Note: the PDK is modified. The flow below ran on ASAP7 with modified .lib files, in which the cells' delays, pin capacitances and power were randomly rescaled. The results are therefore not those of the original ASAP7. The other PDK files (.lef, .gds, wire RC) are unchanged.

<file path="src/rtl/booth_r4_iter_mul_if.sv">
// Operand/result handshake bundle for booth_r4_iter_mul.
//   in_valid_i/in_ready_o   : operand request handshake
//   a_i, b_i                : multiplicand, multiplier (b is Booth-encoded)
//   a_signed_i, b_signed_i  : per-operand two's complement select
//   flush_i                 : abort the operation in flight
//   out_valid_o/out_ready_i : product handshake
//   prod_o                  : 2*WIDTH product
//   busy_o                  : operation in flight
// The slave modport is the multiplier side; master is the requester/consumer.
interface booth_r4_iter_mul_if #(
    parameter int WIDTH = 8
);
    logic                 in_valid_i;
    logic                 in_ready_o;
    logic [WIDTH-1:0]     a_i;
    logic [WIDTH-1:0]     b_i;
    logic                 a_signed_i;
    logic                 b_signed_i;
    logic                 flush_i;
    logic                 out_valid_o;
    logic                 out_ready_i;
    logic [2*WIDTH-1:0]   prod_o;
    logic                 busy_o;

    modport slave (
        input  in_valid_i, a_i, b_i, a_signed_i, b_signed_i, flush_i, out_ready_i,
        output in_ready_o, out_valid_o, prod_o, busy_o
    );

    modport master (
        output in_valid_i, a_i, b_i, a_signed_i, b_signed_i, flush_i, out_ready_i,
        input  in_ready_o, out_valid_o, prod_o, busy_o
    );
endinterface

</file>
<file path="src/rtl/booth_r4_iter_mul.sv">
// Iterative radix-4 modified-Booth multiplier.
// Retires one Booth digit of the multiplier per cycle, adding 0/+-1/+-2 x A x 4^k
// into a 2*WIDTH accumulator. DIG_NUM = WIDTH/2+1 cycles per operation.
// Ports:
//   clk_i  : clock
//   rst_i  : synchronous active-high reset
//   bus    : booth_r4_iter_mul_if.slave (operand/result handshake, flush, busy)
module booth_r4_iter_mul #(
    parameter int WIDTH = 8
) (
    input  logic                 clk_i,
    input  logic                 rst_i,
    booth_r4_iter_mul_if.slave   bus
);
    localparam int DIG_NUM = WIDTH / 2 + 1;
    localparam int PW      = 2 * WIDTH;
    // Extended multiplier (WIDTH+2) plus the implicit b[-1] in bit 0.
    localparam int BW      = WIDTH + 3;
    localparam int CW      = $clog2(DIG_NUM + 1);

    localparam logic [1:0] S_IDLE = 2'd0;
    localparam logic [1:0] S_CALC = 2'd1;
    localparam logic [1:0] S_DONE = 2'd2;

    logic [1:0]    r_state;
    logic [PW-1:0] r_a;      // multiplicand pre-scaled by 4^k
    logic [BW-1:0] r_b;      // multiplier, bits [2:0] hold the current digit window
    logic [PW-1:0] r_acc;
    logic [PW-1:0] r_prod;
    logic [CW-1:0] r_k;

    logic          w_accept;
    logic          w_last;
    logic          w_neg;
    logic [PW-1:0] w_op;
    logic [PW-1:0] w_sum;
    logic [PW-1:0] w_a_ext;
    logic [BW-1:0] w_b_ext;

    // Flush in IDLE blocks a same-cycle accept.
    assign w_accept = (r_state == S_IDLE) && bus.in_valid_i && !bus.flush_i;
    assign w_last   = (r_k == CW'(DIG_NUM - 1));

    assign w_a_ext = {{WIDTH{bus.a_signed_i & bus.a_i[WIDTH-1]}}, bus.a_i};
    assign w_b_ext = {{2{bus.b_signed_i & bus.b_i[WIDTH-1]}}, bus.b_i, 1'b0};

    // Booth digit decode from {b[2k+1], b[2k], b[2k-1]}.
    always_comb begin
        w_op  = '0;
        w_neg = 1'b0;
        case (r_b[2:0])
            3'b001, 3'b010: w_op = r_a;
            3'b011:         w_op = r_a << 1;
            3'b100: begin
                w_op  = r_a << 1;
                w_neg = 1'b1;
            end
            3'b101, 3'b110: begin
                w_op  = r_a;
                w_neg = 1'b1;
            end
            default: begin
                w_op  = '0;
                w_neg = 1'b0;
            end
        endcase
    end

    // Subtraction folded into the single adder: ~op with carry-in 1.
    assign w_sum = r_acc + (w_neg ? ~w_op : w_op) + {{(PW-1){1'b0}}, w_neg};

    always_ff @(posedge clk_i) begin
        if (rst_i) begin
            r_state <= S_IDLE;
            r_a     <= '0;
            r_b     <= '0;
            r_acc   <= '0;
            r_prod  <= '0;
            r_k     <= '0;
        end else begin
            case (r_state)
                S_IDLE: begin
                    if (w_accept) begin
                        r_a     <= w_a_ext;
                        r_b     <= w_b_ext;
                        r_acc   <= '0;
                        r_k     <= '0;
                        r_state <= S_CALC;
                    end
                end
                S_CALC: begin
                    if (bus.flush_i) begin
                        r_state <= S_IDLE;
                    end else begin
                        r_acc <= w_sum;
                        r_a   <= r_a << 2;
                        r_b   <= r_b >> 2;
                        if (w_last) begin
                            r_prod  <= w_sum;
                            r_state <= S_DONE;
                        end else begin
                            r_k <= r_k + 1'b1;
                        end
                    end
                end
                S_DONE: begin
                    // A handshake coinciding with flush is simply treated as flushed.
                    if (bus.flush_i || bus.out_ready_i)
                        r_state <= S_IDLE;
                end
                default: r_state <= S_IDLE;
            endcase
        end
    end

    assign bus.in_ready_o  = (r_state == S_IDLE);
    assign bus.out_valid_o = (r_state == S_DONE);
    assign bus.prod_o      = r_prod;
    assign bus.busy_o      = (r_state != S_IDLE);
endmodule

</file>
<file path="src/flat_wrapper.sv">
// flat-port wrapper written by rule: the top's interface ports become plain ports
module booth_r4_iter_mul_flat 
#(
    parameter int WIDTH = 8
)
  (clk_i, rst_i, bus_in_valid_i, bus_a_i, bus_b_i, bus_a_signed_i, bus_b_signed_i, bus_flush_i, bus_out_ready_i, bus_in_ready_o, bus_out_valid_o, bus_prod_o, bus_busy_o);
  booth_r4_iter_mul_if #(.WIDTH(WIDTH)) bus_i ();
  input  logic clk_i;
  input  logic rst_i;
  input wire logic [$bits(bus_i.in_valid_i)-1:0] bus_in_valid_i;
  input wire logic [$bits(bus_i.a_i)-1:0] bus_a_i;
  input wire logic [$bits(bus_i.b_i)-1:0] bus_b_i;
  input wire logic [$bits(bus_i.a_signed_i)-1:0] bus_a_signed_i;
  input wire logic [$bits(bus_i.b_signed_i)-1:0] bus_b_signed_i;
  input wire logic [$bits(bus_i.flush_i)-1:0] bus_flush_i;
  input wire logic [$bits(bus_i.out_ready_i)-1:0] bus_out_ready_i;
  output wire logic [$bits(bus_i.in_ready_o)-1:0] bus_in_ready_o;
  output wire logic [$bits(bus_i.out_valid_o)-1:0] bus_out_valid_o;
  output wire logic [$bits(bus_i.prod_o)-1:0] bus_prod_o;
  output wire logic [$bits(bus_i.busy_o)-1:0] bus_busy_o;
  assign bus_i.in_valid_i = bus_in_valid_i;
  assign bus_i.a_i = bus_a_i;
  assign bus_i.b_i = bus_b_i;
  assign bus_i.a_signed_i = bus_a_signed_i;
  assign bus_i.b_signed_i = bus_b_signed_i;
  assign bus_i.flush_i = bus_flush_i;
  assign bus_i.out_ready_i = bus_out_ready_i;
  assign bus_in_ready_o = bus_i.in_ready_o;
  assign bus_out_valid_o = bus_i.out_valid_o;
  assign bus_prod_o = bus_i.prod_o;
  assign bus_busy_o = bus_i.busy_o;
  booth_r4_iter_mul #(.WIDTH(WIDTH)) u_core (.clk_i(clk_i), .rst_i(rst_i), .bus(bus_i));
endmodule
</file>
<file path="config.mk">
export PLATFORM = asap7
export DESIGN_NAME = booth_r4_iter_mul_flat
export DESIGN_NICKNAME = d
export VERILOG_FILES = /design/src/rtl/booth_r4_iter_mul_if.sv /design/src/rtl/booth_r4_iter_mul.sv /design/src/flat_wrapper.sv
export SDC_FILE = /design/constraint.sdc
export NUM_CORES = 1
export LEC_CHECK = 0
export ABC_AREA = 1
export ABC_CLOCK_PERIOD_IN_PS = 730
export BUFFER_PORTS_ARGS = -buffer_cell BUFx3_ASAP7_75t_R
export CORE_MARGIN = 1
export CORE_UTILIZATION = 35
export CORNER = TC
export DETAILED_ROUTE_END_ITERATION = 12
export HOLD_SLACK_MARGIN = 10.0
export PLACE_DENSITY = 0.64
export SYNTH_ARGS = -nofsm -noshare
export SYNTH_HDL_FRONTEND = slang
export SYNTH_SLANG_ARGS = --single-unit
export TC_NLDM_LIB_FILES = /design/modified/asap7sc7p5t_AO_RVT_TT_nldm_211120.lib /design/modified/asap7sc7p5t_INVBUF_RVT_TT_nldm_220122.lib /design/modified/asap7sc7p5t_OA_RVT_TT_nldm_211120.lib /design/modified/asap7sc7p5t_SIMPLE_RVT_TT_nldm_211120.lib /design/modified/asap7sc7p5t_SEQ_RVT_TT_nldm_220123.lib
</file>
<file path="constraint.sdc">
# times in ps, capacitances in fF
create_clock -name clk_i -period 730 [get_ports clk_i]
set_clock_uncertainty 10 [all_clocks]
set_input_delay 73 -clock clk_i [delete_from_list [all_inputs] [get_ports clk_i]]
set_output_delay 73 -clock clk_i [all_outputs]
set_load 2 [all_outputs]
</file>
<file path="asap7_excerpts/config.mk">
# Some lines of asap7/config.mk
# A value set with ?= is a default, which the design's own settings replace.
export DONT_USE_CELLS          = *x1p*_ASAP7* *xp*_ASAP7*
export DONT_USE_CELLS          += SDF* ICG*
export IO_PLACER_H             ?= M4
export IO_PLACER_V             ?= M5
export PLACE_DENSITY ?= 0.60
export MIN_ROUTING_LAYER       ?= M2
export MIN_CLK_ROUTING_LAYER   ?= M4
export MAX_ROUTING_LAYER       ?= M7
</file>
<file path="asap7_excerpts/tech.lef">
# Some lines of asap7/lef/asap7_tech_1x_201209.lef
LAYER M2
  TYPE ROUTING ;
  DIRECTION HORIZONTAL ;
  WIDTH 0.018 ;
  PITCH 0.045 0.036 ;
END M2
LAYER M3
  TYPE ROUTING ;
  DIRECTION VERTICAL ;
  PITCH 0.036 ;
  WIDTH 0.018 ;
END M3
LAYER M4
  TYPE ROUTING ;
  DIRECTION HORIZONTAL ;
  PITCH 0.048 ;
  WIDTH 0.024 ;
END M4
LAYER M5
  TYPE ROUTING ;
  DIRECTION VERTICAL ;
  PITCH 0.048 ;
  WIDTH 0.024 ;
END M5
LAYER M6
  TYPE ROUTING ;
  DIRECTION HORIZONTAL ;
  PITCH 0.064 ;
  WIDTH 0.032 ;
END M6
LAYER M7
  TYPE ROUTING ;
  DIRECTION VERTICAL ;
  PITCH 0.064 ;
  WIDTH 0.032 ;
  TYPE ROUTING ;
  DIRECTION VERTICAL ;
END M7
# Some lines of asap7/lef/asap7sc7p5t_28_R_1x_220121a.lef
SITE asap7sc7p5t
  CLASS CORE ;
  SIZE 0.054 BY 0.270 ;
END asap7sc7p5t
</file>
<file path="asap7_excerpts/setRC.tcl">
# Some lines of asap7/setRC.tcl
# Resistance in kohm and capacitance in fF, per um of wire. Final timing uses extracted values instead.
set_layer_rc -layer M2 -resistance 4.62311E-02 -capacitance 1.84542E-01
set_layer_rc -layer M3 -resistance 3.63251E-02 -capacitance 1.53955E-01
set_layer_rc -layer M4 -resistance 2.03083E-02 -capacitance 1.89434E-01
set_layer_rc -layer M5 -resistance 1.93005E-02 -capacitance 1.71593E-01
set_layer_rc -layer M6 -resistance 1.18619E-02 -capacitance 1.76146E-01
set_layer_rc -layer M7 -resistance 1.25311E-02 -capacitance 1.47030E-01
set_wire_rc -signal -resistance 3.23151E-02 -capacitance 1.73323E-01
set_wire_rc -clock -resistance 5.13971E-02 -capacitance 1.44549E-01
</file>
<file path="asap7_excerpts/modified/cells.lib">
/* Modified .lib (not the original ASAP7 values) */
/* Excerpt of the modified library that the flow read. It holds, for a selection of cell families,
   the type with the most total area after synthesis of run 1. It also covers part of the worst
   setup path after synthesis of run 1. Some of that path's arcs have their delay table, with only
   the index points near the path's slews and loads. Where several tables fit an arc's edges, the
   slowest sets its delay; tables that set no delay on this path are left out. Further tables are
   examples, with their first few index points only. All files have the units and conditions of the
   first. Other cells, attributes and tables are omitted. */
/* /design/modified/asap7sc7p5t_AO_RVT_TT_nldm_211120.lib (modified) */
library (asap7sc7p5t_AO_RVT_TT_nldm_211120) {
  delay_model : table_lookup;
  capacitive_load_unit (1,ff);
  leakage_power_unit : "1pW";
  time_unit : "1ps";
  voltage_unit : "1V";
  nom_voltage : 0.7;
  lu_table_template (delay_template_7x7_x1) {
    variable_1 : input_net_transition;
    variable_2 : total_output_net_capacitance;
  }
  power_lut_template (power_template_7x7_x1) {
    variable_1 : input_transition_time;
    variable_2 : total_output_net_capacitance;
  }
  cell (AOI21x1_ASAP7_75t_R) {
    area : 0.11664;
    leakage_power () {
      value : 72.3666;
    }
    pin (Y) {
      direction : output;
      function : "(!A1 * !B) + (!A2 * !B)";
      timing () {
        related_pin : "A2";
        timing_sense : negative_unate;
        timing_type : combinational;
        cell_rise (delay_template_7x7_x1) {
          index_1 ("5, 10");
          index_2 ("0.36, 0.72");
          values ( \
            "6.08323, 7.07485", \
            "7.04145, 8.02104" \
          );
        }
      }
      internal_power () {
        related_pin : "B";
        when : "(!A1 * !A2)";
        rise_power (power_template_7x7_x1) {
          index_1 ("5, 10, 20");
          index_2 ("0.36, 0.72, 1.44");
          values ( \
            "0.167414, 0.170019, 0.173197", \
            "0.163622, 0.166862, 0.169793", \
            "0.163449, 0.163409, 0.164426" \
          );
        }
      }
    }
    pin (A1) {
      direction : input;
      capacitance : 0.923392;
    }
    pin (A2) {
      direction : input;
      capacitance : 0.79953;
    }
    pin (B) {
      direction : input;
      capacitance : 0.941527;
    }
  }
}
/* /design/modified/asap7sc7p5t_INVBUF_RVT_TT_nldm_220122.lib (modified) */
library (asap7sc7p5t_INVBUF_RVT_TT_nldm_211120) {
  lu_table_template (delay_template_7x7_x1) {
    variable_1 : input_net_transition;
    variable_2 : total_output_net_capacitance;
  }
  cell (BUFx12f_ASAP7_75t_R) {
    area : 0.26244;
    pin (Y) {
      direction : output;
      function : "A";
      timing () {
        related_pin : "A";
        timing_sense : positive_unate;
        timing_type : combinational;
        cell_rise (delay_template_7x7_x1) {
          index_1 ("20, 40");
          index_2 ("5.76, 11.52, 23.04");
          values ( \
            "25.4444, 28.6872, 34.3631", \
            "31.5781, 34.905, 40.6957" \
          );
        }
      }
    }
    pin (A) {
      direction : input;
      capacitance : 1.61659;
    }
  }
  cell (BUFx2_ASAP7_75t_R) {
    area : 0.0729;
    leakage_power () {
      value : 91.4054;
    }
    pin (Y) {
      direction : output;
      function : "A";
    }
    pin (A) {
      direction : input;
      capacitance : 0.368653;
    }
  }
  cell (INVx1_ASAP7_75t_R) {
    area : 0.04374;
    leakage_power () {
      value : 26.091;
    }
    pin (Y) {
      direction : output;
      function : "!A";
      timing () {
        related_pin : "A";
        timing_sense : negative_unate;
        timing_type : combinational;
        cell_fall (delay_template_7x7_x1) {
          index_1 ("5, 10, 20, 40");
          index_2 ("0.72, 1.44, 2.88, 5.76");
          values ( \
            "4.8642, 6.80094, 10.5933, 18.1632", \
            "6.24755, 8.22928, 12.0178, 19.5609", \
            "8.18594, 10.8332, 14.9054, 22.4346", \
            "10.7479, 14.4363, 19.9124, 28.3897" \
          );
        }
      }
    }
    pin (A) {
      direction : input;
      capacitance : 0.52074;
    }
  }
}
/* /design/modified/asap7sc7p5t_OA_RVT_TT_nldm_211120.lib (modified) */
library (asap7sc7p5t_OA_RVT_TT_nldm_211120) {
  lu_table_template (delay_template_7x7_x1) {
    variable_1 : input_net_transition;
    variable_2 : total_output_net_capacitance;
  }
  cell (OA21x2_ASAP7_75t_R) {
    area : 0.10206;
    leakage_power () {
      value : 151.149;
    }
    pin (Y) {
      direction : output;
      function : "(A1 * B) + (A2 * B)";
      timing () {
        related_pin : "A1";
        timing_sense : positive_unate;
        timing_type : combinational;
        cell_rise (delay_template_7x7_x1) {
          index_1 ("5, 10, 20");
          index_2 ("1.44, 2.88");
          values ( \
            "21.8763, 25.7012", \
            "23.4537, 27.276", \
            "26.8869, 30.6512" \
          );
        }
      }
    }
    pin (A1) {
      direction : input;
      capacitance : 0.449294;
    }
    pin (A2) {
      direction : input;
      capacitance : 0.473762;
    }
    pin (B) {
      direction : input;
      capacitance : 0.46385;
    }
  }
}
/* /design/modified/asap7sc7p5t_SIMPLE_RVT_TT_nldm_211120.lib (modified) */
library (asap7sc7p5t_SIMPLE_RVT_TT_nldm_211120) {
  lu_table_template (delay_template_7x7_x1) {
    variable_1 : input_net_transition;
    variable_2 : total_output_net_capacitance;
  }
  power_lut_template (power_template_7x7_x1) {
    variable_1 : input_transition_time;
    variable_2 : total_output_net_capacitance;
  }
  cell (AND2x2_ASAP7_75t_R) {
    area : 0.08748;
    leakage_power () {
      value : 80.8844;
    }
    pin (Y) {
      direction : output;
      function : "(A * B)";
      timing () {
        related_pin : "B";
        timing_sense : positive_unate;
        timing_type : combinational;
        cell_fall (delay_template_7x7_x1) {
          index_1 ("5, 10, 20");
          index_2 ("1.44, 2.88, 5.76");
          values ( \
            "22.9992, 26.7435, 33.154", \
            "25.0445, 28.8095, 35.2164", \
            "29.4907, 33.2313, 39.6559" \
          );
        }
      }
    }
    pin (A) {
      direction : input;
      capacitance : 0.396327;
    }
    pin (B) {
      direction : input;
      capacitance : 0.431584;
    }
  }
  cell (FAx1_ASAP7_75t_R) {
    area : 0.20412;
    leakage_power () {
      value : 152.776;
    }
    pin (CON) {
      direction : output;
      function : "(!A * !B) + (!A * !CI) + (!B * !CI)";
      timing () {
        related_pin : "CI";
        timing_sense : negative_unate;
        timing_type : combinational;
        when : "(!A * B)";
        cell_rise (delay_template_7x7_x1) {
          index_1 ("10, 20");
          index_2 ("0.72, 1.44");
          values ( \
            "18.4665, 23.8074", \
            "21.2431, 26.6642" \
          );
        }
      }
    }
    pin (SN) {
      direction : output;
      function : "(A * B * !CI) + (A * !B * CI) + (!A * B * CI) + (!A * !B * !CI)";
    }
    pin (A) {
      direction : input;
      capacitance : 1.80869;
    }
    pin (B) {
      direction : input;
      capacitance : 1.97674;
    }
    pin (CI) {
      direction : input;
      capacitance : 1.47952;
    }
  }
  cell (NAND2x1_ASAP7_75t_R) {
    area : 0.08748;
    leakage_power () {
      value : 76.6378;
    }
    pin (Y) {
      direction : output;
      function : "(!A) + (!B)";
      internal_power () {
        related_pin : "B";
        rise_power (power_template_7x7_x1) {
          index_1 ("5, 10");
          index_2 ("0.72, 1.44");
          values ( \
            "0.137665, 0.143142", \
            "0.13225, 0.13654" \
          );
        }
      }
    }
    pin (A) {
      direction : input;
      capacitance : 0.762441;
    }
    pin (B) {
      direction : input;
      capacitance : 0.762555;
    }
  }
  cell (NAND3x1_ASAP7_75t_R) {
    area : 0.16038;
    pin (Y) {
      direction : output;
      function : "(!A) + (!B) + (!C)";
      timing () {
        related_pin : "B";
        timing_sense : negative_unate;
        timing_type : combinational;
        cell_rise (delay_template_7x7_x1) {
          index_1 ("20, 40, 80");
          index_2 ("1.44, 2.88");
          values ( \
            "16.6836, 21.4286", \
            "22.2535, 27.4749", \
            "30.4215, 37.5306" \
          );
        }
      }
    }
    pin (A) {
      direction : input;
      capacitance : 0.996057;
    }
    pin (B) {
      direction : input;
      capacitance : 0.970454;
    }
    pin (C) {
      direction : input;
      capacitance : 0.93016;
    }
  }
  cell (NOR2x1_ASAP7_75t_R) {
    area : 0.08748;
    leakage_power () {
      value : 66.4709;
    }
    pin (Y) {
      direction : output;
      function : "(!A * !B)";
      timing () {
        related_pin : "B";
        timing_sense : negative_unate;
        timing_type : combinational;
        cell_rise (delay_template_7x7_x1) {
          index_1 ("5, 10, 20");
          index_2 ("0.72, 1.44, 2.88");
          values ( \
            "9.78172, 13.2839, 20.0726", \
            "11.559, 15.148, 21.8632", \
            "14.6107, 18.832, 25.7314" \
          );
        }
      }
    }
    pin (A) {
      direction : input;
      capacitance : 0.75102;
    }
    pin (B) {
      direction : input;
      capacitance : 0.762885;
    }
  }
  cell (OR3x1_ASAP7_75t_R) {
    area : 0.08748;
    leakage_power () {
      value : 86.9321;
    }
    pin (Y) {
      direction : output;
      function : "(A) + (B) + (C)";
      timing () {
        related_pin : "A";
        timing_sense : positive_unate;
        timing_type : combinational;
        cell_rise (delay_template_7x7_x1) {
          index_1 ("5, 10");
          index_2 ("0.72, 1.44");
          values ( \
            "13.7038, 16.8559", \
            "15.4298, 18.5759" \
          );
        }
      }
    }
    pin (A) {
      direction : input;
      capacitance : 0.502783;
    }
    pin (B) {
      direction : input;
      capacitance : 0.470103;
    }
    pin (C) {
      direction : input;
      capacitance : 0.470346;
    }
  }
  cell (XOR2x2_ASAP7_75t_R) {
    area : 0.16038;
    leakage_power () {
      value : 174.685;
    }
    pin (Y) {
      direction : output;
      function : "(A * !B) + (!A * B)";
      timing () {
        related_pin : "A";
        timing_sense : negative_unate;
        timing_type : combinational;
        when : "B";
        cell_rise (delay_template_7x7_x1) {
          index_1 ("10, 20");
          index_2 ("5.76, 11.52, 23.04");
          values ( \
            "36.6233, 46.4866, 65.5837", \
            "39.2828, 49.1753, 68.2818" \
          );
        }
      }
    }
    pin (A) {
      direction : input;
      capacitance : 0.635378;
    }
    pin (B) {
      direction : input;
      capacitance : 0.670701;
    }
  }
}
/* /design/modified/asap7sc7p5t_SEQ_RVT_TT_nldm_220123.lib (modified) */
library (asap7sc7p5t_SEQ_RVT_TT_nldm_220123) {
  lu_table_template (delay_template_7x7) {
    variable_1 : input_net_transition;
    variable_2 : total_output_net_capacitance;
  }
  power_lut_template (passive_power_template_7x1) {
    variable_1 : input_transition_time;
  }
  cell (DFFHQNx1_ASAP7_75t_R) {
    area : 0.2916;
    leakage_power () {
      value : 167.708;
    }
    pin (QN) {
      direction : output;
      function : "IQN";
      timing () {
        related_pin : "CLK";
        timing_sense : non_unate;
        timing_type : rising_edge;
        cell_fall (delay_template_7x7) {
          index_1 ("5, 10");
          index_2 ("0.72, 1.44");
          values ( \
            "31.7776, 35.4404", \
            "32.9947, 36.6565" \
          );
        }
      }
    }
    pin (CLK) {
      direction : input;
      capacitance : 0.351305;
      internal_power () {
        when : "(!D * !QN)";
        fall_power (passive_power_template_7x1) {
          index_1 ("5, 10, 20");
          values ( \
            "0.384471, 0.382171, 0.378219" \
          );
        }
      }
    }
    pin (D) {
      direction : input;
      capacitance : 0.413528;
    }
    ff (IQN,IQNN) {
      clocked_on : "CLK";
      next_state : "!D";
    }
  }
}
</file>
The following results are with the modified .lib, not the original.
# Cells and area after synthesis of run 1, for the excerpt's cell types
[synth_cell_usage]
columns = ["cell_type", "count", "area_um2"]
rows = [
  ["DFFHQNx1", 63, 18.371],
  ["AOI21x1", 152, 17.729],
  ["NAND2x1", 92, 8.048],
  ["INVx1", 168, 7.348],
  ["NAND3x1", 34, 5.453],
  ["OA21x2", 27, 2.756],
  ["BUFx2", 28, 2.041],
  ["NOR2x1", 23, 2.012],
  ["XOR2x2", 8, 1.283],
  ["OR3x1", 10, 0.875],
  ["BUFx12f", 3, 0.787],
  ["AND2x2", 6, 0.525],
  ["FAx1", 1, 0.204],
  ["types not in the excerpt (21)", 120, 13.282],
  ["all cells", 735, 80.715],
]

# Cell delays on the worst setup path before layout of run 1
# No wires, ideal clock.
[synth_path_start]
path_kind = "flip-flop to flip-flop"
launch_clock_arrival_ps = 0.0
[synth_arcs]
columns = ["cell_type", "arc", "edges", "in_slew_ps", "fanout", "load_cap_fF", "cell_delay_ps", "out_arrival_ps"]
rows = [
  ["DFFHQNx1", "CLK -> QN", "rise -> fall", 0.0, 1, 0.83, 31.1, 31.1],
  ["BUFx6f", "A -> Y", "fall -> fall", 13.8, 4, 3.54, 24.6, 55.8],
  ["XOR2x2", "A -> Y", "fall -> rise", 11.0, 8, 6.98, 39.0, 94.7],
  ["BUFx12f", "A -> Y", "rise -> rise", 29.9, 10, 8.58, 30.1, 124.9],
  ["NAND2x1", "B -> Y", "rise -> fall", 15.4, 2, 1.81, 10.5, 135.3],
  ["AOI21x1", "A1 -> Y", "fall -> rise", 13.2, 1, 0.52, 7.4, 142.8],
  ["INVx1", "A -> Y", "rise -> fall", 9.4, 2, 1.31, 7.7, 150.4],
  ["AND2x2", "B -> Y", "fall -> fall", 9.1, 1, 1.48, 24.8, 175.2],
  ["FAx1", "CI -> CON", "fall -> rise", 12.3, 1, 0.52, 17.6, 192.9],
  ["INVx1", "A -> Y", "rise -> fall", 29.9, 4, 2.80, 17.1, 210.0],
  ["NAND3x1", "B -> Y", "fall -> rise", 20.1, 2, 1.56, 17.1, 227.1],
  ["NAND2x1", "B -> Y", "rise -> fall", 22.1, 4, 3.29, 15.8, 242.9],
  ["XNOR2x1", "B -> Y", "fall -> fall", 20.8, 2, 1.56, 21.4, 264.3],
  ["NOR2x1", "B -> Y", "fall -> rise", 15.3, 1, 0.52, 12.1, 276.4],
  ["INVx1", "A -> Y", "rise -> fall", 13.8, 1, 0.80, 7.2, 283.6],
  ["AOI21x1", "A2 -> Y", "fall -> rise", 7.5, 1, 0.41, 6.7, 290.3],
]
[synth_capture]
t_arrival_ps = 290.3
t_required_ps = 705.6
path_slack_ps = 415.3

The following results are with the modified .lib, not the original.
==> flow_summary_export.csv, run 1 <==
group,metric,value,unit
grt,first_global_vias,4897,
placement,io_buffer_count,41,
die,design.die.area,295.3,µm²
critical_path,timing.critical_path.mode_cell,"INVx1",
detailed_routing,m4_length,113,µm
synth,yosysMostFrequentCell,"INVx1",
critical_path,cp_slowest_stage_delay,101,ps
clock_tree,cts.path.max_buffers,2,
synth,synthesis.area_per_instance,0.1098,µm²
placement,placed_cells_incl_taps,845,
synth,synthesis.yosys.warnings,1,
grt,globalRouteOverflowTotal,0,
synth,synth.yosys.seq_area_share,22.76,%
die,design.core.area,224.5,µm²
cells_and_area,nFillCells,1138,
clock_tree,clock_sinks,63,
synth,synth.net_count,759,
critical_path,end_kind,"flop",
synth,share_of_synthesized_cell_area_in_and_or_nand_and_nor_gates,22.65,%
synth,synthXorXnorAreaFrac,3.071,%
synth,yosys_most_used_dff,"DFFHQNx1",
critical_path,timing.critical_path.fanout_max,31,
synth,ys_seq_elements,63,
synth,synth_area_leader_cell,"DFFHQNx1",
clock_tree,path_clk_slew,25,ps
clock_tree,clock_tree_from_tritoncts,"built",
grt,maximum_number_of_pins_on_one_net_before_global_route_repair,40,
critical_path,ff2ff_setup_slack,318,ps
timing,hold_viol,0,
detailed_routing,vias_per_cell,6.279,
clock_tree,cts_root_buf,"BUFx4",
critical_path,critical_path.cell_chain,"INVx1 -> AO21x1 -> INVx4 -> NAND3x1 -> AOI21x1 -> INVx1 -> AOI22x1 -> NAND3x1 -> NAND2x1 -> XNOR2x1 -> NOR2x1 -> INVx1 -> AOI21x1",
die,floorplan.initialDensity,35.95,%
cells_and_area,share_of_layout_cells_above_drive_strength_1,17.80,%
placement,place_congestion,0.5625,
synth,postSynthCellCount,735,
detailed_routing,route.layer.m2.wl,720,µm
flow_run,max_cap_viol_count,0,
detailed_routing,route.final.wire_length,1.458,mm
power,leakagePower,51.18,nW
die,floorplan.die.width,17.19,µm
synth,synth-compound-area-share,36.00,%
detailed_routing,drt_iter0_drc,88,
critical_path,timing.critical_path.arrival,467,ps
synth,netlist.area_leader.share,22.76,%
power,power_density,2584,nW/µm²
timing,timing.slew.headroom,27.97,%
die,die_height,17.19,µm
clock_tree,htreeDepth,3,
synth,synthDistinctLibCells,34,
cells_and_area,syn_to_final_growth,6.647,%
cells_and_area,utilization,38.34,%
cells_and_area,layoutNonFillerInstCount,863,
outcome,status,"complete, no violations",
timing,max_transition_viols_final,0,
cells_and_area,finish.instance_area,86.08,µm²
clock_tree,post-cts-setup-buffer-count,0,
detailed_routing,overall_via_count_from_detail_route,5419,
synth,synthTopCellsByArea,"DFFHQNx1, AOI21x1, NAND2x1",
timing,rsz0062_at_grt,"no",
critical_path,worstSetupPathType,"reg2reg",
placement,dp.final_hpwl,1.135,mm
timing,layout_worst_path_cycle_share,56.47,%
timing,max_clock_freq,2426,MHz
die,placement_rows,55,
hold_path,worstHoldPathType,"in2reg",
critical_path,worstPathRequired,785,ps
cells_and_area,num-nets-final,772,
grt,grt_pass1_wl,2.439,mm
critical_path,critPathSlowestCell,"AO21x1",
detailed_routing,drt-pass1-iter-count,4,
synth,fraction_of_synthesis_flops_using_an_asynchronous_set_or_reset_pin,0,%
clock_tree,numCtsBuffers,9,
synth,synth_comb_area_leader,"compound AO/OA/AOI/OAI gates",
synth,synthTopCellsByCount,"INVx1, AOI21x1, NAND2x1",
synth,synthAdderAreaFrac,0.4155,%
critical_path,timing.critical_path.from_type,"flop",
synth,synth.cell_area,80.72,µm²
die,pin_count,42,
cells_and_area,antenna_cells_inserted,0,
detailed_routing,wl_m3,608,µm
detailed_routing,routedWlPerCell,1.689,µm
detailed_routing,drc_errors,0,
timing,tightest_slew,230.5,ps
power,ir_worst_vdd,1306,µV
placement,placed_cell_area,83.57,µm²
timing,final.min_clock_period,412.2,ps
grt,overall_track_demand_over_capacity_in_global_routing,6.292,%
timing,setup_tns,0,ps
clock_tree,clkLatencyLatePin,78,ps
detailed_routing,postRouteAntennaNets,0,
timing,setup-violations-final,0,
[worst max-delay path, delay by kind of cell (launching register included)]
kind / cells / cell delay, ps
compound gates: 4 / 133
buf+inv: 4 / 95
simple gates: 4 / 86
flops: 1 / 45
xor+xnor: 1 / 22
[flip-flops by register name (all words and copies together), names as in the netlist]
name / count
u_core.r_state: 2
u_core.r_a: 16
u_core.r_b: 10
u_core.bus.prod_o: 16
u_core.r_acc: 16
u_core.r_k: 3
[metrics by stage]
step / worst slack, ps / hold slack [ps] / power [W]
after floorplan: 415.3 / 30.85 / 0.0001271
after global placement: 323.7 / 32.03 / 0.0001302
after detailed placement: 319.3 / 32.10 / 0.0001305
after CTS: 316.1 / 10.63 / 0.0002244
after global routing: 290.8 / 11.93 / 0.0002314
final: 317.8 / 17.38 / 0.0002225
[repair_timing]
item | in CTS | in global routing
endpoints found under the hold margin | 1 | 1
gates resized for setup | 0 | 0
hold buffers | 1 | 1
[final timing paths]
| kind | start | to | cells after the start |
|---|---|---|---|
| worst max register to register | u_core.r_b[1]$_SDFFE_PP0P_ | u_core.r_acc[6]$_SDFFE_PP0P_ | 13 |
| worst min register to register | u_core.r_a[5]$_SDFFE_PP0P_ | u_core.r_a[5]$_SDFFE_PP0P_ | 2 |
| worst max-delay path | u_core.r_b[1]$_SDFFE_PP0P_ | u_core.r_acc[6]$_SDFFE_PP0P_ | 13 |
| worst min-delay path | bus_a_i[0] | u_core.r_a[0]$_SDFFE_PP0P_ | 4 |
[power breakdown]
group | leakage (nW) | internal [W] | total (W) | switching [W]
clock network | 2.11 | 0.0000619 | 0.0000951 | 0.0000332
registers | 10.2 | 0.0000711 | 0.0000732 | 0.00000210
logic | 38.9 | 0.0000187 | 0.0000541 | 0.0000354
[logic make-up after synthesis]
| group | Yosys count |
|---|---|
| fa+ha+maj | 2 |
| buf+inv | 221 |
| xor+xnor | 15 |
| simple gates | 175 |
| flops | 63 |
| compound gates | 259 |
[cell type report]
| cell class | instances | area (µm²) | share of cell area, % |
|---|---|---|---|
| Multi-Input combinational cell | 451 | 50.16 | 58.27 |
| Inverter | 178 | 7.961 | 9.248 |
| Sequential cell | 63 | 18.37 | 21.34 |
| Clock inverter | 1 | 0.1021 | 0.1186 |
| Tap cell | 110 | 3.208 | 3.726 |
| Timing Repair Buffer | 45 | 4.024 | 4.675 |
| Clock buffer | 15 | 2.260 | 2.625 |
[cell usage in the layout (no fill, tap or decap), drive strengths merged]
cell | Yosys | final
AOI22 | 9 | 9
NAND3 | 35 | 35
MAJ | 1 | 1
AO21 | 48 | 48
AND3 | 3 | 3
FA | 1 | 1
XNOR2 | 5 | 5
NOR2 | 24 | 24
XOR2 | 10 | 10
OA211 | 12 | 12
AOI21 | 152 | 152
BUF | 43 | 60
AOI211 | 6 | 6
OAI21 | 4 | 4
OR2 | 1 | 1
OAI22 | 1 | 1
INV | 178 | 179
AND2 | 6 | 6
OA21 | 27 | 27
DFFHQN | 63 | 63
NAND2 | 96 | 96
OR3 | 10 | 10
[per-layer routing]
| metal | share of wire (%) | track usage, % | vias up |
|---|---|---|---|
| M7 | 0 | 0 | - |
| M6 | 0 | 0 | 0 |
| M5 | 1.0 | 1.004 | 0 |
| M4 | 7.8 | 2.059 | 14 |
| M3 | 42 | 10.25 | 204 |
| M2 | 49 | 17.67 | 2863 |
| M1 | - | - | 2338 |
Power figures use the tool's default switching activity.
==> run 2, diff against run 1 <==
--- a/config.mk
+++ b/config.mk
@@ -5,15 +5,15 @@
 export SDC_FILE = /design/constraint.sdc
 export NUM_CORES = 1
 export LEC_CHECK = 0
-export ABC_AREA = 1
-export ABC_CLOCK_PERIOD_IN_PS = 730
+export ABC_AREA = 0
+export ABC_CLOCK_PERIOD_IN_PS = 390
 export BUFFER_PORTS_ARGS = -buffer_cell BUFx3_ASAP7_75t_R
 export CORE_MARGIN = 1
 export CORE_UTILIZATION = 35
 export CORNER = TC
 export DETAILED_ROUTE_END_ITERATION = 12
 export HOLD_SLACK_MARGIN = 10.0
-export PLACE_DENSITY = 0.64
+export PLACE_DENSITY = 0.65
 export SYNTH_ARGS = -nofsm -noshare
 export SYNTH_HDL_FRONTEND = slang
 export SYNTH_SLANG_ARGS = --single-unit
==> constraint.sdc (replaced) <==
# times in ps, capacitances in fF
create_clock -name clk_i -period 390 [get_ports clk_i]
set_clock_uncertainty 10 [all_clocks]
set_input_delay 39 -clock clk_i [delete_from_list [all_inputs] [get_ports clk_i]]
set_output_delay 39 -clock clk_i [all_outputs]
set_load 2 [all_outputs]
The following results are with the modified .lib, not the original.
==> run 2 against run 1 <==
Against the previous run:
- first-iteration DRC count rose by 32%
- die area fell by 18%
- global-route usage barely moved
- power rose by 58%
- wire length fell by 15%
- final cell count fell by 24%
- hold slack got worse by 0.88 ps
- core utilization rose by 1.8 points
- non-clock buffer count rose by 43
- via count fell by 15%
- register-to-register slack got worse by 310 ps
- critical path type unchanged
==> flow_summary_export.csv, run 2 <==
group,metric,value,unit
timing,tightest_slew,119.0,ps
detailed_routing,overall_via_count_from_detail_route,4624,
placement,place_congestion,0.5480,
synth,synthesis.yosys.warnings,1,
grt,grt_pass1_wl,2.001,mm
cells_and_area,layout.cells.most_common,"DFFHQNx1",
cells_and_area,num-nets-final,582,
synth,synth.cell_area,64.41,µm²
synth,synthesis.area_per_instance,0.1244,µm²
critical_path,rr_worst_depth,11,
grt,maximum_number_of_pins_on_one_net_before_global_route_repair,40,
outcome,status,"complete, no violations",
grt,overall_track_demand_over_capacity_in_global_routing,6.244,%
timing,final.min_clock_period,378.5,ps
synth,yosys_most_used_dff,"DFFHQNx1",
power,power_density,4915,nW/µm²
critical_path,worstPathRequired,452,ps
critical_path,critical_path.endpoint,"u_core.bus.prod_o[12]$_SDFFE_PP0P_",
timing,max_transition_viols_final,0,
critical_path,end_kind,"flop",
critical_path,critPathSlowestCell,"DFFHQNx1",
clock_tree,cts_repair_resize_count,0,
critical_path,critPathLaunch,"u_core.r_b[1]$_SDFFE_PP0P_",
synth,synthDistinctLibCells,37,
clock_tree,htreeDepth,3,
synth,synthXorXnorAreaFrac,10.53,%
cells_and_area,syn_to_final_growth,11.18,%
synth,postSynthCellCount,518,
detailed_routing,vias_per_cell,7.017,
die,design.core.area,178.6,µm²
critical_path,timing.critical_path.from_type,"flop",
critical_path,rr_startpoint,"u_core.r_b[1]$_SDFFE_PP0P_",
detailed_routing,route.final.wire_length,1.242,mm
critical_path,cp_slowest_stage_delay,52,ps
synth,synth_comb_area_leader,"compound AO/OA/AOI/OAI gates",
clock_tree,numCtsBuffers,9,
placement,dp.final_hpwl,915.7,µm
grt,globalRouteOverflowTotal,0,
die,die_height,15.57,µm
timing,max_clock_freq,2642,MHz
timing,setup_tns,0,ps
timing,setup-violations-final,0,
critical_path,timing.critical_path.arrival,440,ps
critical_path,reg2reg_to,"u_core.bus.prod_o[12]$_SDFFE_PP0P_",
die,floorplan.die.width,15.57,µm
timing,layout_worst_path_cycle_share,97.06,%
synth,synthTopCellsByArea,"DFFHQNx1, OA211x2, XOR2x2",
timing,finalHoldWorstSlack,16.50,ps
synth,synthAdderAreaFrac,2.354,%
clock_tree,cts_root_buf,"BUFx4",
critical_path,critical_path.cell_chain,"AND2x4 -> AND2x4 -> AO221x1 -> FAx1 -> MAJx2 -> MAJx2 -> OA21x2 -> OA211x2 -> OA21x2 -> XNOR2x1 -> OA211x2",
critical_path,ff2ff_setup_slack,11,ps
grt,first_global_vias,4184,
detailed_routing,drc_errors,0,
flow_run,max_cap_viol_count,0,
clock_tree,clock_sinks,63,
clock_tree,cts.path.max_buffers,2,
power,leakagePower,49.08,nW
cells_and_area,final_cell_mix,"DFFHQNx1, INVx1, BUFx3, OA211x2, BUFx2",
cells_and_area,share_of_layout_cells_above_drive_strength_1,45.99,%
detailed_routing,postRouteAntennaNets,0,
detailed_routing,routedWlPerCell,1.885,µm
cells_and_area,utilization,40.10,%
timing,rsz0062_at_grt,"no",
die,pin_count,42,
placement,io_buffer_count,41,
power,ir_worst_vdd,1470,µV
hold_path,worstHoldPathType,"in2reg",
clock_tree,clock_tree_from_tritoncts,"built",
die,placement_rows,49,
synth,synth-compound-area-share,29.81,%
synth,synth_area_leader_cell,"DFFHQNx1",
synth,netlist.area_leader.share,28.52,%
critical_path,timing.critical_path.fanout_max,5,
synth,ys_seq_elements,63,
synth,synthTopCellsByCount,"DFFHQNx1, INVx1, BUFx2",
clock_tree,path_clk_slew,23,ps
synth,fraction_of_synthesis_flops_using_an_asynchronous_set_or_reset_pin,0,%
clock_tree,clkLatencyLatePin,74,ps
detailed_routing,drt_iter0_drc,116,
timing,hold_viol,0,
power,post-layout-total-power,0.0003520,W
synth,synth.yosys.seq_area_share,28.52,%
synth,synth.net_count,542,
die,floorplan.initialDensity,36.07,%
synth,share_of_synthesized_cell_area_in_and_or_nand_and_nor_gates,17.09,%
detailed_routing,drt-pass1-iter-count,4,
synth,yosysMostFrequentCell,"DFFHQNx1",
critical_path,worstSetupPathType,"reg2reg",
die,design.die.area,242.3,µm²
timing,timing.slew.headroom,62.82,%
cells_and_area,antenna_cells_inserted,0,
run 2: cell count changes after synthesis, sizes merged, moves of 19 or more:
| cell | delta |
|---|---|
| AOI21 | -144 |
| INV | -116 |
| NAND2 | -75 |
| NAND3 | -35 |
| OA211 | +27 |
| AO21 | -26 |
| AO32 | +20 |
| AND3 | +19 |
run 2: where the power goes:
group | internal (W) | switching (W) | leakage (nW)
Combinational | 0.0000485 | 0.0000508 | 37.9
Clock | 0.0000579 | 0.0000521 | 1.02
Sequential | 0.000134 | 0.00000815 | 10.2
Total | 0.000241 | 0.000111 | 49.1
run 2: layer usage:
layer | global-route usage [%] | vias up | routed length [µm]
M7 | 0 | - | 0
M3 | 11.62 | 270 | 568
M6 | 0 | 0 | 0
M1 | - | 1847 | -
M4 | 2.247 | 23 | 117
M5 | 1.125 | 0 | 15
M2 | 15.45 | 2484 | 540
run 2: final cells by class:
cell class / instances / area (µm²)
clock inverters: 1 / 0.05832
repair buffers: 88 / 7.815
well taps: 98 / 2.858
clock buffers: 13 / 1.298
multi-input cells: 334 / 38.51
inverters: 62 / 2.712
flip-flops and latches: 63 / 18.37
fillers: 832 / 107.0
run 2: timing repair:
item	4_1_cts	5_1_grt
setup buffers	0	2
endpoints found under the hold margin	22	0
hold buffers	36	0
endpoints found under the setup margin	0	3
run 2: cell families after synthesis:
| kind of cell | after synthesis |
|---|---|
| AO/OA/AOI/OAI | 159 |
| AND/OR/NAND/NOR | 122 |
| adder cells (fa/ha/maj) | 11 |
| buffers and inverters | 121 |
| flip-flops | 63 |
| XOR/XNOR | 42 |
run 2: worst max-delay path, delay by kind of cell (launching register included):
family / cells / cell delay, ps
AND/OR/NAND/NOR: 2 / 63
flip-flops: 1 / 52
adder cells (fa/ha/maj): 3 / 80
XOR/XNOR: 1 / 17
AO/OA/AOI/OAI: 5 / 153
run 2: through the flow:
stage                     setup WS, ps  area, µm²  std cells
after CTS                        6.124      71.33        657
after global routing            0.5227      71.62        659
after global placement           12.72      67.35        607
after floorplan                 -14.89      64.53        518
final                            11.48      71.62        659
after detailed placement         8.888      67.35        607
run 2: worst min path at each step:
| stage | start | depth (start not counted) | to | slack (ps) |
|---|---|---|---|---|
| after floorplan | u_core.r_b[3]$_SDFFE_PP0P_ | 1 | u_core.r_b[3]$_SDFFE_PP0P_ | 26 |
| after global placement | u_core.r_b[4]$_SDFFE_PP0P_ | 1 | u_core.r_b[4]$_SDFFE_PP0P_ | 27 |
| after detailed placement | u_core.r_b[6]$_SDFFE_PP0P_ | 1 | u_core.r_b[6]$_SDFFE_PP0P_ | 27 |
| after CTS | bus_a_i[1] | 4 | u_core.r_a[1]$_SDFFE_PP0P_ | 15 |
| after global routing | bus_a_i[1] | 4 | u_core.r_a[1]$_SDFFE_PP0P_ | 12 |
| final | bus_a_i[0] | 4 | u_core.r_a[0]$_SDFFE_PP0P_ | 16 |
==> run 3, diff against run 2 <==
--- a/config.mk
+++ b/config.mk
@@ -6,7 +6,7 @@
 export NUM_CORES = 1
 export LEC_CHECK = 0
 export ABC_AREA = 0
-export ABC_CLOCK_PERIOD_IN_PS = 390
+export ABC_CLOCK_PERIOD_IN_PS = 465
 export BUFFER_PORTS_ARGS = -buffer_cell BUFx3_ASAP7_75t_R
 export CORE_MARGIN = 1
 export CORE_UTILIZATION = 35
==> constraint.sdc (replaced) <==
# times in ps, capacitances in fF
create_clock -name clk_i -period 465 [get_ports clk_i]
set_clock_uncertainty 10 [all_clocks]
set_input_delay 46.5 -clock clk_i [delete_from_list [all_inputs] [get_ports clk_i]]
set_output_delay 46.5 -clock clk_i [all_outputs]
set_load 2 [all_outputs]
The following results are with the modified .lib, not the original.
==> run 3 against run 2 <==
Against the previous run:
- first-iteration DRC count fell by 20%
- critical path depth is the same
- combinational power decreased by 22%
- wire length fell by 1.4%
- sequential share of layout area is 0.72 points higher
- largest power group unchanged
- highest routed layer unchanged
- die area unchanged
- setup slack improved by 59 ps
- hold slack worse by 0.25 ps
==> flow_summary_export.csv, run 3 (synthesized netlist as in run 2, its figures left out) <==
group,metric,value,unit
outcome,status,"complete, no violations",
detailed_routing,routedWlPerCell,1.918,µm
cells_and_area,layout.cells.most_common,"DFFHQNx1",
power,post-layout-total-power,0.0002908,W
power,switching_share,31.91,%
timing,max_clock_freq,2532,MHz
detailed_routing,route.final.wire_length,1.224,mm
flow_run,max_cap_viol_count,0,
timing,timing.slew.headroom,52.05,%
power,power_report.internal_total,0.0001980,W
timing,setup-violations-final,0,
clock_tree,path_clk_slew,21,ps
placement,dp.final_hpwl,909.2,µm
grt,first_global_vias,4106,
cells_and_area,share_of_layout_cells_above_drive_strength_1,43.89,%
power,ir_worst_vdd,1152,µV
cells_and_area,syn_to_final_growth,8.127,%
grt,globalRouteOverflowTotal,0,
power,leakagePower,46.57,nW
cells_and_area,final_cell_mix,"DFFHQNx1, INVx1, BUFx3, OA211x2, OA21x2",
power,power_density,4176,nW/µm²
grt,grt_pass1_wl,1.989,mm
cells_and_area,num-nets-final,561,
critical_path,timing.critical_path.from_type,"flop",
detailed_routing,vias_per_cell,7.024,
timing,rsz0062_at_grt,"no",
critical_path,timing.critical_path.fanout_max,29,
clock_tree,clock_sinks,63,
timing,hold_viol,0,
timing,layout_worst_path_cycle_share,84.92,%
timing,tightest_slew,153.4,ps
critical_path,rr_worst_depth,11,
critical_path,critical_path.cell_chain,"BUFx6f -> AND3x1 -> AO221x1 -> FAx1 -> MAJx2 -> MAJx2 -> OA21x2 -> OA211x2 -> OA21x2 -> XNOR2x1 -> OA211x2",
hold_path,worstHoldPathType,"in2reg",
clock_tree,numCtsBuffers,9,
critical_path,worstPathRequired,526,ps
timing,final.min_clock_period,394.9,ps
die,pin_count,42,
clock_tree,clock_tree_from_tritoncts,"built",
clock_tree,htreeDepth,3,
detailed_routing,drt_iter0_drc,93,
clock_tree,cts_repair_resize_count,0,
critical_path,worstSetupPathType,"reg2reg",
power,clock_power_share,32.0,%
power,seqPwrFrac,41.2,%
timing,setup_tns,0,ps
die,floorplan.die.width,15.57,µm
hold_path,worstHoldPathCells,6,
detailed_routing,postRouteAntennaNets,0,
die,placement_rows,49,
timing,max_transition_viols_final,0,
power,combinationalPowerShare,26.8,%
cells_and_area,utilization,39.00,%
detailed_routing,drc_errors,0,
placement,io_buffer_count,41,
die,design.die.area,242.3,µm²
clock_tree,cts_root_buf,"BUFx4",
clock_tree,cts.path.max_buffers,2,
critical_path,cp_slowest_stage_delay,49,ps
clock_tree,cts.hold.buffers_added,20,
critical_path,critPathSlowestCell,"DFFHQNx1",
cells_and_area,nFillCells,821,
die,die_height,15.57,µm
clock_tree,clkLatencyLatePin,75,ps
grt,overall_track_demand_over_capacity_in_global_routing,6.244,%
cells_and_area,antenna_cells_inserted,0,
detailed_routing,overall_via_count_from_detail_route,4481,
clock_tree,post-cts-setup-buffer-count,0,
detailed_routing,drt-pass1-iter-count,4,
power,power.switching,0.00009282,W
critical_path,timing.critical_path.arrival,456,ps
die,design.core.area,178.6,µm²
grt,maximum_number_of_pins_on_one_net_before_global_route_repair,40,
placement,place_congestion,0.5629,
critical_path,end_kind,"flop",
die,floorplan.initialDensity,36.07,%
## run 3: layout make-up
cell class | instances | area, µm² | area share [%]
multi-input combinational | 334 | 38.51 | 55.29
sequential | 63 | 18.37 | 26.38
timing repair buffer | 67 | 5.847 | 8.394
tap | 98 | 2.858 | 4.103
inverter | 62 | 2.712 | 3.894
clock buffer | 13 | 1.298 | 1.863
clock inverter | 1 | 0.05832 | 0.08373
## run 3: routing by layer
metal / vias up / wire [µm] / track usage, %
M7: - / 0 / 0
M6: 0 / 0 / 0
M5: 0 / 20 / 1.377
M4: 27 / 106 / 1.891
M3: 212 / 542 / 11.13
M2: 2436 / 554 / 16.14
M1: 1806 / - / -
## run 3: per-stage QoR
stage,instances,area [µm²],hold WS [ps],setup slack [ps]
finish,638,69.65,16.24,70.10
global route,638,69.65,14.06,59.04
CTS,637,69.58,10.97,71.97
detailed placement,603,66.76,27.01,75.02
global placement,603,66.76,26.65,81.49
floorplan,518,64.41,25.53,46.67
## run 3: critical path, delay by kind of cell, from the launching register on
| family | cells | cell delay [ps] |
|---|---|---|
| xor gates and xnor gates | 1 | 17 |
| DFF | 1 | 49 |
| buffers and inverters | 1 | 43 |
| AOI/OAI and AO/OA | 5 | 146 |
| adders and majority gates | 3 | 87 |
| and+or+nand+nor | 1 | 36 |
## run 3: power groups by stage
| stage | combinational, W | clock (W) | sequential (W) |
|---|---|---|---|
| floorplan | 0.0000692 | 0 | 0.000121 |
| global placement | 0.0000746 | 0 | 0.000124 |
| detailed placement | 0.0000752 | 0 | 0.000124 |
| CTS | 0.0000780 | 0.0000939 | 0.000120 |
| global route | 0.0000826 | 0.0000993 | 0.000120 |
| finish | 0.0000780 | 0.0000930 | 0.000120 |
## run 3: path summary, 6_finish.rpt
path	startpoint	to	slack [ps]
worst min-delay path	bus_out_ready_i	u_core.r_state[1]$_SDFFE_PP0P_	16
worst max-delay path	u_core.r_b[2]$_SDFFE_PP0P_	u_core.bus.prod_o[12]$_SDFFE_PP0P_	70
worst min register to register	u_core.r_b[3]$_SDFFE_PP0P_	u_core.r_b[3]$_SDFFE_PP0P_	27
worst max register to register	u_core.r_b[2]$_SDFFE_PP0P_	u_core.bus.prod_o[12]$_SDFFE_PP0P_	70
